### config.mk
export PLATFORM = ihp-sg13g2
export DESIGN_NAME = assertion_monitor
export DESIGN_NICKNAME = d
export VERILOG_FILES = /design/src/rtl/assertion_monitor.sv
export SDC_FILE = /design/constraint.sdc
export NUM_CORES = 1
export LEC_CHECK = 0
export BUFFER_PORTS_ARGS = -buffer_cell sg13g2_buf_2
export CAP_MARGIN = 20
export CORE_UTILIZATION = 45
export DETAILED_ROUTE_END_ITERATION = 7
export PLACE_DENSITY_LB_ADDON = 0.25
export SYNTH_ARGS = -nofsm -noshare
export SYNTH_HDL_FRONTEND = slang
export SYNTH_SLANG_ARGS = --single-unit
### constraint.sdc
create_clock -name clk -period 3.4 [get_ports clk]
set_input_delay 0.68 -clock clk [delete_from_list [all_inputs] [get_ports clk]]
set_output_delay 0.68 -clock clk [all_outputs]
set_load 0.01 [all_outputs]
### src/rtl/assertion_monitor.sv
// Runtime property monitor: counts evaluated cycles and failures of an
// external checker's pass output, captures the first failure, and latches FAILED.
module assertion_monitor #(
    parameter int unsigned FAIL_LIMIT = 1,
    parameter int unsigned SW         = 4
) (
    input  logic          clk,
    input  logic          rst_n,
    input  logic          arm,
    input  logic          clear,
    input  logic          antecedent,
    input  logic          valid,
    input  logic [SW-1:0] sample,
    output logic [1:0]    state,
    output logic          fail,
    output logic          fail_pulse,
    output logic [7:0]    fail_count,
    output logic [15:0]   check_count,
    output logic [15:0]   cycle_count,
    output logic [SW-1:0] first_fail_sample,
    output logic [15:0]   first_fail_cycle
);

    localparam int unsigned FCW = 8;
    localparam int unsigned CW  = 16;
    localparam logic [FCW-1:0] FC_MAX = '1;
    localparam logic [CW-1:0]  C_MAX  = '1;
    localparam logic [FCW-1:0] LIMIT  = FCW'(FAIL_LIMIT);

    typedef enum logic [1:0] {
        ST_IDLE   = 2'b00,
        ST_ARMED  = 2'b01,
        ST_FAILED = 2'b10,
        ST_BAD    = 2'b11
    } state_t;

    state_t         state_q, state_nxt;
    logic           fail_nxt, pulse_nxt;
    logic [FCW-1:0] fc_nxt;
    logic [CW-1:0]  chk_nxt, cyc_nxt, ffc_nxt;
    logic [SW-1:0]  ffs_nxt;

    // State and output registers
    always_ff @(posedge clk) begin
        if (!rst_n) begin
            state_q           <= ST_IDLE;
            fail              <= 1'b0;
            fail_pulse        <= 1'b0;
            fail_count        <= '0;
            check_count       <= '0;
            cycle_count       <= '0;
            first_fail_sample <= '0;
            first_fail_cycle  <= '0;
        end else begin
            state_q           <= state_nxt;
            fail              <= fail_nxt;
            fail_pulse        <= pulse_nxt;
            fail_count        <= fc_nxt;
            check_count       <= chk_nxt;
            cycle_count       <= cyc_nxt;
            first_fail_sample <= ffs_nxt;
            first_fail_cycle  <= ffc_nxt;
        end
    end

    assign state = state_q;

    // Next-state and counter update; clear beats arm, arm skips evaluation
    always_comb begin
        state_nxt = state_q;
        fail_nxt  = fail;
        pulse_nxt = 1'b0;
        fc_nxt    = fail_count;
        chk_nxt   = check_count;
        cyc_nxt   = cycle_count;
        ffs_nxt   = first_fail_sample;
        ffc_nxt   = first_fail_cycle;

        if (clear || arm) begin
            state_nxt = clear ? ST_IDLE : ST_ARMED;
            fail_nxt  = 1'b0;
            fc_nxt    = '0;
            chk_nxt   = '0;
            cyc_nxt   = '0;
            ffs_nxt   = '0;
            ffc_nxt   = '0;
        end else begin
            case (state_q)
                ST_IDLE: ;
                ST_ARMED: begin
                    cyc_nxt = (cycle_count == C_MAX) ? C_MAX : cycle_count + 16'd1;
                    if (antecedent) begin
                        chk_nxt = (check_count == C_MAX) ? C_MAX : check_count + 16'd1;
                        if (!valid) begin
                            pulse_nxt = 1'b1;
                            fc_nxt    = (fail_count == FC_MAX) ? FC_MAX : fail_count + 8'd1;
                            // fail_count is zero only before the first failure since arm
                            if (fail_count == '0) begin
                                ffs_nxt = sample;
                                ffc_nxt = cycle_count;
                            end
                            if (fc_nxt == LIMIT) begin
                                state_nxt = ST_FAILED;
                                fail_nxt  = 1'b1;
                            end
                        end
                    end
                end
                ST_FAILED: ;
                default: begin
                    state_nxt = ST_IDLE;
                    fail_nxt  = 1'b0;
                end
            endcase
        end
    end

endmodule

== After elaboration in Yosys (flattened, before gate mapping) ==
Cells that the tools add are included.
Storage, ports and cells
  flip-flop bits (word level): 64
  bits of input ports: 10
  output and inout port bits: 64
  word-level logic and storage cells: 54
Cells by class
  $add $sub $neg: 3
  eq/ne operators: 13
  muxes and demuxes: 14
  bitwise operators: 5
  reductions and logical operators: 11
Operator list (count)
  $add 16x1->16 const B: 2
  $eq 16x16->1 const B: 2
  $mux 16: 2
  $reduce_and 4->1: 3
  $ne 3x3->1 const B: 3
  $add 8x1->8 const B: 1
  $eq 8x1->1 const B: 1
  $eq 8x8->1 const B: 1
  $logic_not 8->1: 1
  $mux 2: 4
  $mux 8: 1
  $ne 2x2->1 const B: 3
  $mux 1: 5
  $not 1->1: 5
  $pmux 2 s2: 1
  $reduce_or 2->1: 2
  $reduce_or 4->1: 1
  $reduce_and 3->1: 1
  $eq 2x1->1 const B: 1
  $eq 2x2->1 const B: 1
  $logic_not 2->1: 1
  $ne 2x1->1 const B: 1
  $pmux 1 s2: 1
  $reduce_and 2->1: 1
  $logic_or 1x1->1: 1

== Logic depth before layout (Yosys ltp) ==
Gate-level depths: netlist of the first run.
  depth in word-level cells: 8
  gate-level depth with buffers: 7
  mapped depth without buffers: 4

== Least setup slack after synthesis of the first run ==
Ideal clock, no wire load.
  path kind: input to register
  start point: input antecedent
  end point: register check_count[4]
  library setup time: 0.126 ns
  data arrival time: 1.482 ns
  required time: 3.274 ns
  slack: 1.793 ns
  stages: 7
  path buffers: 3
  path through: nand3b_1 buf_1 or3_1 buf_4 or4_1 buf_4 a21oi_2
On the way
  cells in the longest elaborated chain, start to end: 1
Ends and longest elaborated chain
  start: declaration: line 11  | input logic antecedent,
  $reduce_and 2->1 (no line)
  end signal: assignment: line 59  | check_count <= chk_nxt;
  end: declaration: line 18  | output logic [15:0] check_count,
No other way between the ends.
A chain may end at the register's enable or synchronous reset.

== Worst setup path after layout of the first run ==
  start point: input antecedent
  end point: register first_fail_cycle[8]
On the way
  cells in the longest elaborated chain, start to end: 1
Ends and longest elaborated chain
  $reduce_and 4->1 (no line)
  end signal: assignment: line 62  | first_fail_cycle <= ffc_nxt;
  end: declaration: line 21  | output logic [15:0] first_fail_cycle
No other way between the ends.

==> results, run 1 <==
- The share of cells above drive strength 1 is 20.45%.
- In the routed layout, each cell is associated on average with a via count of 5.581.
- The length in cells of the worst reg-to-reg path is 6.
- Final hold analysis gives a worst-case slack of 0.2924 ns.
- The wire length reported by the detailed router is 10.80 mm.
- The flow ran to the end, but the final reports show violations.
- The clock reaches the later pin of the worst-skew pair after 0.33 ns.
- Counting every instance in the synthesized netlist gives 345.
- Summed over all nets, wire length on Metal4 after detailed routing comes to 199 µm.
- The reported max-cap violation count is 0.
- The setup check on the worst reg-to-reg path leaves a slack of 1.86 ns.
- The final antenna-violating net count is 0.
- The pin count of the biggest net entering global routing is 17.
- The achievable clock frequency is 588.0 MHz.
- The initial antenna violation count is 0.
- The sequential group share of total power is 63.8%.
- The first global-routing pass estimated 17.68 mm of wire.
- Along the worst hold path, the cell count comes to 2.
- After legalization and detailed placement, the total HPWL measured 8.438 mm.
- The number of fill cells in the layout is 696.
- The post-route setup TNS is 0 ns.
- The clock power share is 34.4%.
- Combinational logic is responsible for 1.8% of the overall power.
- The worst setup path is of the primary input to flip-flop kind.
- The area taken by multi-input logic gates is 0.002402 mm².
- The endpoint of the worst hold-timing path is first_fail_cycle[14].
- The number of distinct library cells after synthesis is 29.
- The worst-case clock skew is 0.004980 ns.
- Input and output buffers added on the ports amount to 73.
- The post-synthesis sequential element count is 64.
- The origin of the worst min-delay path is first_fail_cycle[14].
- The count of pins over their slew limit is 0.
- In this run, CTS created clock tree buffers numbering 17.
- The area of the placeable core is 0.01237 mm².
- For the worst setup path, the data arrival time is 1.90 ns.
- In the detailed route, the total length drawn on Metal3 is 4.476 mm.
- For this configuration, the core starts out at a cell density of 46.84%.
- The share of synthesized area occupied by flip-flops and latches is 54.14%.
- The synthesized design devotes to its leading area cell type 54.14% of total area.
- The number of sinks on the clock net is 64.
- Summing all non-filler instances in the final layout gives an area of 0.007258 mm².
- The routed length per placed instance is 21.86 µm.
- Subtracting the final worst setup slack from the clock period gives 1.701 ns.
- After global routing the overflow that remains totals 0.
- The inserted tap cell count is 0.
- After clock tree synthesis, the repair step resized 0 gates.
- The diode insertion count for antenna repair is 0.
- Of all nets on the critical path, the largest fanout is 8.
- The leakage power is 348.1 nW.
- The number of core rows is 29.
- The die covers 0.02204 mm².
- Each instance of the synthesized netlist takes up on average 16.79 µm².
- In this run the clock root is driven by a buf_4.
- Measured along the x axis, the die boundary spans 148.4 µm.
- The power dissipated by switching net loads is 0.2200 mW.
- After clock tree synthesis, the clock-pin slew on the worst setup and hold paths is 0.03 ns.
- After clock tree synthesis, the setup repair step added 0 buffers.
- The number of max-fanout violations in the final report is 1.
- The routability-driven placement congestion ratio is 0.4965.
- The class of the most critical hold timing path is flip-flop to flip-flop.
- The checks that failed: fanout limit.
- The number of iterations in the first detailed-routing pass is 4.
- The height of the die is 148.4 µm.
- The global router's overall resource usage is 7.062%.
- The transition time at the pin with the least slew margin is 0.4401 ns.
- The clock tree synthesis step divided the H-tree into 4 levels.
- STA classifies the critical path startpoint as a primary input.
- The placed instances occupy a cell area of 0.006866 mm².
- Data on the critical path is required at its endpoint by 3.60 ns.
- The number of placed I/O pins is 74.
- The count of yosys warnings during synthesis is 1.
- After detailed routing, the wire length on Metal2 is 6.125 mm.
- For this run, design rule violations remaining after detail routing come to 0.
- The final critical path takes up 50.02% of the cycle.
- The initial DRC count is 185.
- The CTS tree is built.
- The area growth from synthesis to layout is 25.31%.
- dfrbpq_1 takes more of the synthesized area than any other cell.
- The switching fraction of total power is 13.75%.
- In this run the critical register-to-register path is launched from fail_count[4].
- The cell area after synthesis is 0.005792 mm².
- Counting along the longest clock path gives a buffer depth of 2.
- The number of global-route vias before repair is 2799.
- Setup repair after global routing left no endpoint under its margin.
- The worst setup path is captured at a flip-flop.
- In this run the critical register-to-register path is captured at first_fail_cycle[8].
- The total internal power is 1.380 mW.
- Measured on the finished design, the core utilization comes to 58.69%.
- IR analysis of the VDD net gives a maximum drop of 3098 µV.
- The number of nets in the layout is 506.
- The number of hold-slack violations in the final timing report is 0.
- The area taken by flip-flops and latches is 0.003135 mm².
- The number of buffers inserted by hold repair at cts is 0.
- The worst slew slack as a fraction of its limit is 82.45%.
- The number of vias in the routed layout is 2757.
- Ranked by total cell area, the synthesized netlist is headed by dfrbpq_1 (54%), a21oi_1 (6.7%), nand2_1 (6.3%), nor3_1 (3.6%), nand3_1 (3.0%).
- Power spread over the standard cell area amounts to 220.5 mW/mm².
- Setup violations remaining at the end of the flow were counted as 0.
layout make-up:
| cell class | instances | share of cell area [%] |
|---|---|---|
| clock buffer | 17 | 5.400 |
| inverter | 17 | 1.275 |
| multi-input combinational | 244 | 33.10 |
| sequential | 64 | 43.20 |
| tie | 64 | 6.400 |
| timing repair buffer | 88 | 10.63 |
per-layer routing:
metal,GRT usage (%),up-vias,part of all wire (%)
Metal1,-,1504,-
Metal2,18.67,1213,57
Metal3,10.52,40,41
Metal4,0,0,1.8
Metal5,0,-,0
cell usage in the layout, fill, tap and decap left out:
cell	synthesis	routed
a21oi_1	43	43
a21oi_2	8	8
a221oi_1	4	4
and2_1	6	6
and3_1	1	1
and4_1	9	9
buf_1	16	15
buf_2	1	73
buf_4	2	1
buf_8	0	16
dfrbpq_1	64	64
inv_1	17	17
nand2_1	50	50
nand2b_1	5	5
nand3_1	19	19
nand3b_1	4	4
nand4_1	13	13
nor2_1	13	13
nor2b_1	7	7
nor3_1	23	23
nor3_2	1	1
nor4_1	6	6
nor4_2	2	2
o21ai_1	9	9
or2_1	1	1
or3_1	3	3
or4_1	4	4
tiehi	1	64
xnor2_1	7	7
xor2_1	6	6
power groups by stage:
| stage | registers, mW | clock network (mW) | logic [mW] |
|---|---|---|---|
| 6_report | 1.02 | 0.551 | 0.0290 |
| 4_1_cts | 1.02 | 0.569 | 0.0281 |
| 3_3_place_gp | 1.03 | 0 | 0.0274 |
| 2_1_floorplan | 1.03 | 0 | 0.0187 |
| 3_5_place_dp | 1.03 | 0 | 0.0280 |
| 5_1_grt | 1.02 | 0.598 | 0.0332 |
state kept, by name (all words and copies together) (netlist names):
| register | count |
|---|---|
| cycle_count | 16 |
| fail | 1 |
| first_fail_cycle | 16 |
| state | 2 |
| fail_count | 8 |
| check_count | 16 |
| first_fail_sample | 4 |
| fail_pulse | 1 |
worst max path at each step:
stage / startpoint / to / depth (start not counted)
finish: antecedent / first_fail_cycle[8] / 7
global route: antecedent / first_fail_cycle[8] / 7
CTS: antecedent / first_fail_cycle[8] / 7
detailed placement: antecedent / first_fail_cycle[8] / 7
global placement: antecedent / first_fail_cycle[4] / 7
floorplan: antecedent / check_count[4] / 7
worst max-delay path: stages:
cell     delay, ns
buf_2         0.07
nor2b_1       0.21
nand4_1       0.41
buf_1         0.23
buf_1         0.17
nand2_1       0.07
a21oi_1       0.07
through the flow:
| step | total power, mW | setup WS, ns | instances |
|---|---|---|---|
| after floorplan | 1.049 | 1.793 | 408 |
| after global placement | 1.058 | 1.447 | 477 |
| after detailed placement | 1.059 | 1.356 | 477 |
| after CTS | 1.617 | 1.706 | 494 |
| after global routing | 1.652 | 1.596 | 494 |
| final | 1.600 | 1.699 | 494 |
logic make-up (layout without fill, tap and decap cells):
kind of cell	Yosys count	count (layout)	synth area share, %
buf+inv	36	122	4.261
simple gates	167	167	27.07
other cells	1	64	0.1253
xor+xnor	13	13	3.258
compound gates	64	64	11.15
flops	64	64	54.14
synth_stat cells, drive strengths merged:
cell type   n
a21oi      51
a221oi      4
and2        6
and3        1
and4        9
buf        19
dfrbpq     64
inv        17
nand2      50
nand2b      5
nand3      19
nand3b      4
nand4      13
nor2       13
nor2b       7
nor3       24
nor4        8
o21ai       9
or2         1
or3         3
or4         4
tiehi       1
xnor2       7
xor2        6
Power figures use the tool's default switching activity.
==> inputs of run 2 (changes only) <==
- clock period: 3.4 -> 1.6 ns (I/O delays scaled with it)
==> results, run 2 (same netlist as run 1, synthesis figures left out) <==
- The flow ran to the end, but the final reports show violations.
- The checks that failed: fanout limit.
- The final non-filler cell area was 0.007348 mm² (+1.2%).
- The transition time at the pin with the least slew margin is 0.3091 ns (-0.1309 ns).
- The post-route total power is 3.406 mW (+110%).
- By startpoint and endpoint, the worst setup path is classified as flip-flop to flip-flop.
- In the finished design, the share of the clock period the worst path needs comes to 83.74%.
- The root buffer cell chosen for the clock tree is buf_4.
- The Metal2 usage is 18.57% (-0.10 points).
- The areal power density over the cells is 463.5 mW/mm² (+110%).
- The number of vias in the routed layout is 2794 (+1.3%).
- The inserted tap cell count is 0 (unchanged).
- The buffer depth of the longest clock path is 2 (unchanged).
- Setup repair after global routing left no endpoint under its margin.
- The initial core utilization was 46.84% (unchanged).
- The later-pin clock latency in the skew report came to 0.33 ns (about the same).
- The pin count of the biggest net entering global routing is 17 (unchanged).
- The count of pins over their slew limit is 0 (unchanged).
- The global router's overall resource usage is 6.984% (-0.078 points).
- The area of the placeable core is 0.01237 mm² (unchanged).
- The number of buffers inserted by hold repair at cts is 0 (unchanged).
- The TritonCTS buffer count is 17 (unchanged).
- The height of the die is 148.4 µm (unchanged).
- The worst slew slack as a fraction of its limit came to 87.67% (+5.2 points).
- The post-route DRC violation count is 0 (unchanged).
- The power dissipated by switching net loads is 0.4706 mW (+110%).
- The share of cells above drive strength 1 is 20.36% (-0.090 points).
- The routability-driven placement congestion ratio was 0.5009 (+0.89%).
- The number of placed I/O pins is 74 (unchanged).
- The most congested layer reported by global routing is Metal2.
- The Metal4 global-route usage was 0% (unchanged).
- The leakage power was 344.0 nW (-1.2%).
- The worst-case clock skew came to 0.002943 ns (-0.002037 ns).
- The number of nets in the layout is 518 (+2.4%).
- The count of cells resized by post-cts repair is 0 (unchanged).
- The initial antenna violation count was 0 (unchanged).
- The class of the most critical hold timing path is primary input to flip-flop.
- The number of max-fanout violations in the final report is 1 (unchanged).
- The Metal3 global-route usage is 10.32% (-0.19 points).
- The leading cell type in the layout, fill and taps excluded is buf_2.
- The width of the chip is 148.4 µm (unchanged).
- The reported max-cap violation count came to 0 (unchanged).
- The number of H-tree levels was 4 (unchanged).
- The clock period could shrink to 1.340 ns.
- The number of core rows is 29 (unchanged).
- The CTS tree is built.
- The count of endpoints failing setup in the final report is 0 (unchanged).
- The count of input and output buffers is 73 (unchanged).
- The area of the die is 0.02204 mm² (unchanged).
- The clock input transition at the sequential cells of the worst setup and hold paths was 0.03 ns (about the same).
- The number of hold-slack violations in the final timing report is 0 (unchanged).
- The synthesis-to-finish area growth is 26.88%.
- The highest fanout seen on the critical path is 8 (unchanged).
- The sequential group share of total power was 63.7% (about the same).
- The worst vdd rail ir drop is 6199 µV (+100%).
- The clock power share is 34.4% (about the same).
- In the layout the commonest cells are buf_2 (75), dfrbpq_1 (64), tiehi (64).
- The register-to-register setup slack is 0.26 ns (-1.60 ns).
- The total placed instance area is 0.006956 mm² (+1.3%).
- The diode insertion count for antenna repair was 0 (unchanged).
- The total internal power is 2.935 mW (+110%).
- The kind of launch point of the worst setup path is a flip-flop.
- The switching fraction of total power is 13.82% (+0.073 points).
- The number of setup buffers added after CTS came to 0 (unchanged).
- The number of iterations in the first detailed-routing pass was 5 (+1).
- The wire length reported by the detailed router is 10.95 mm (+1.4%).
- The number of global-route vias before repair is 2774 (-0.89%).
- The post-route setup TNS is 0 ns (unchanged).
- The endpoint arrival time on the critical path came to 1.53 ns (-0.37 ns).
- The routed length per placed instance is 21.64 µm (-1.0%).
- The wire length of the first global-routing pass came to 17.36 mm (-1.8%).
- The half-perimeter wire length after detailed placement is 8.508 mm (+0.83%).
- The initial DRC count is 254 (+37%).
- The core occupancy in the finished layout is 59.43% (+0.73 points).
- The share of total power in combinational logic is 1.9% (about the same).
- The number of vias per cell is 5.522 (-1.1%).
- The data required time of the worst path is 1.79 ns (-1.81 ns).
- The achievable clock frequency is 746.4 MHz.
- The worst slack after detailed placement was 0.2135 ns (-1.143 ns).
- The worst setup margin was 0.2602 ns (-1.439 ns).
- The final antenna-violating net count came to 0 (unchanged).
- The kind of end point of the critical path is a flip-flop.
- The overflow left after global routing is 0 (unchanged).
- The largest registers in the layout are check_count (16), cycle_count (16), first_fail_cycle (16).
- The number of sinks on the clock net is 64 (unchanged).
[run 2: final cells by class]
class	count	area (µm²)
flip-flops and latches	64	3135
fillers	681	5017
multi-input cells	244	2402
inverters	17	92.53
repair buffers	100	861.8
clock buffers	17	391.9
tie cells	64	464.5
[run 2: worst max-delay path, stage by stage, from the launching register on]
cell and delay, ns:
dfrbpq_1 0.22, nor4_2 0.24, and4_1 0.34, buf_1 0.20, nand2_1 0.10, a21oi_1 0.10
[run 2: worst paths after layout]
| check | cells past startpoint | startpoint | end |
|---|---|---|---|
| setup / recovery | 5 | fail_count[6] | first_fail_cycle[11] |
| hold / removal | 3 | sample[2] | first_fail_sample[2] |
| setup reg to reg | 5 | fail_count[6] | first_fail_cycle[11] |
| hold reg to reg | 2 | first_fail_cycle[5] | first_fail_cycle[5] |
[run 2: per-layer routing]
metal   vias up  wire length, µm
Metal1     1529                -
Metal2     1233             6279
Metal3       32             4522
Metal4        0              146
Metal5        -                0
[run 2: through the flow]
| stage | hold slack (ns) | std cells |
|---|---|---|
| final | 0.1687 | 506 |
| after global routing | 0.1482 | 506 |
| after CTS | 0.1562 | 506 |
| after detailed placement | 0.2829 | 489 |
| after global placement | 0.2789 | 489 |
| after floorplan | 0.2981 | 408 |
[run 2: power by group through the flow]
| stage | registers, mW | clock network, mW | logic [mW] |
|---|---|---|---|
| 2_1_floorplan | 2.19 | 0 | 0.0396 |
| 3_3_place_gp | 2.19 | 0 | 0.0614 |
| 3_5_place_dp | 2.19 | 0 | 0.0616 |
| 4_1_cts | 2.17 | 1.20 | 0.0619 |
| 5_1_grt | 2.17 | 1.27 | 0.0730 |
| 6_report | 2.17 | 1.17 | 0.0640 |
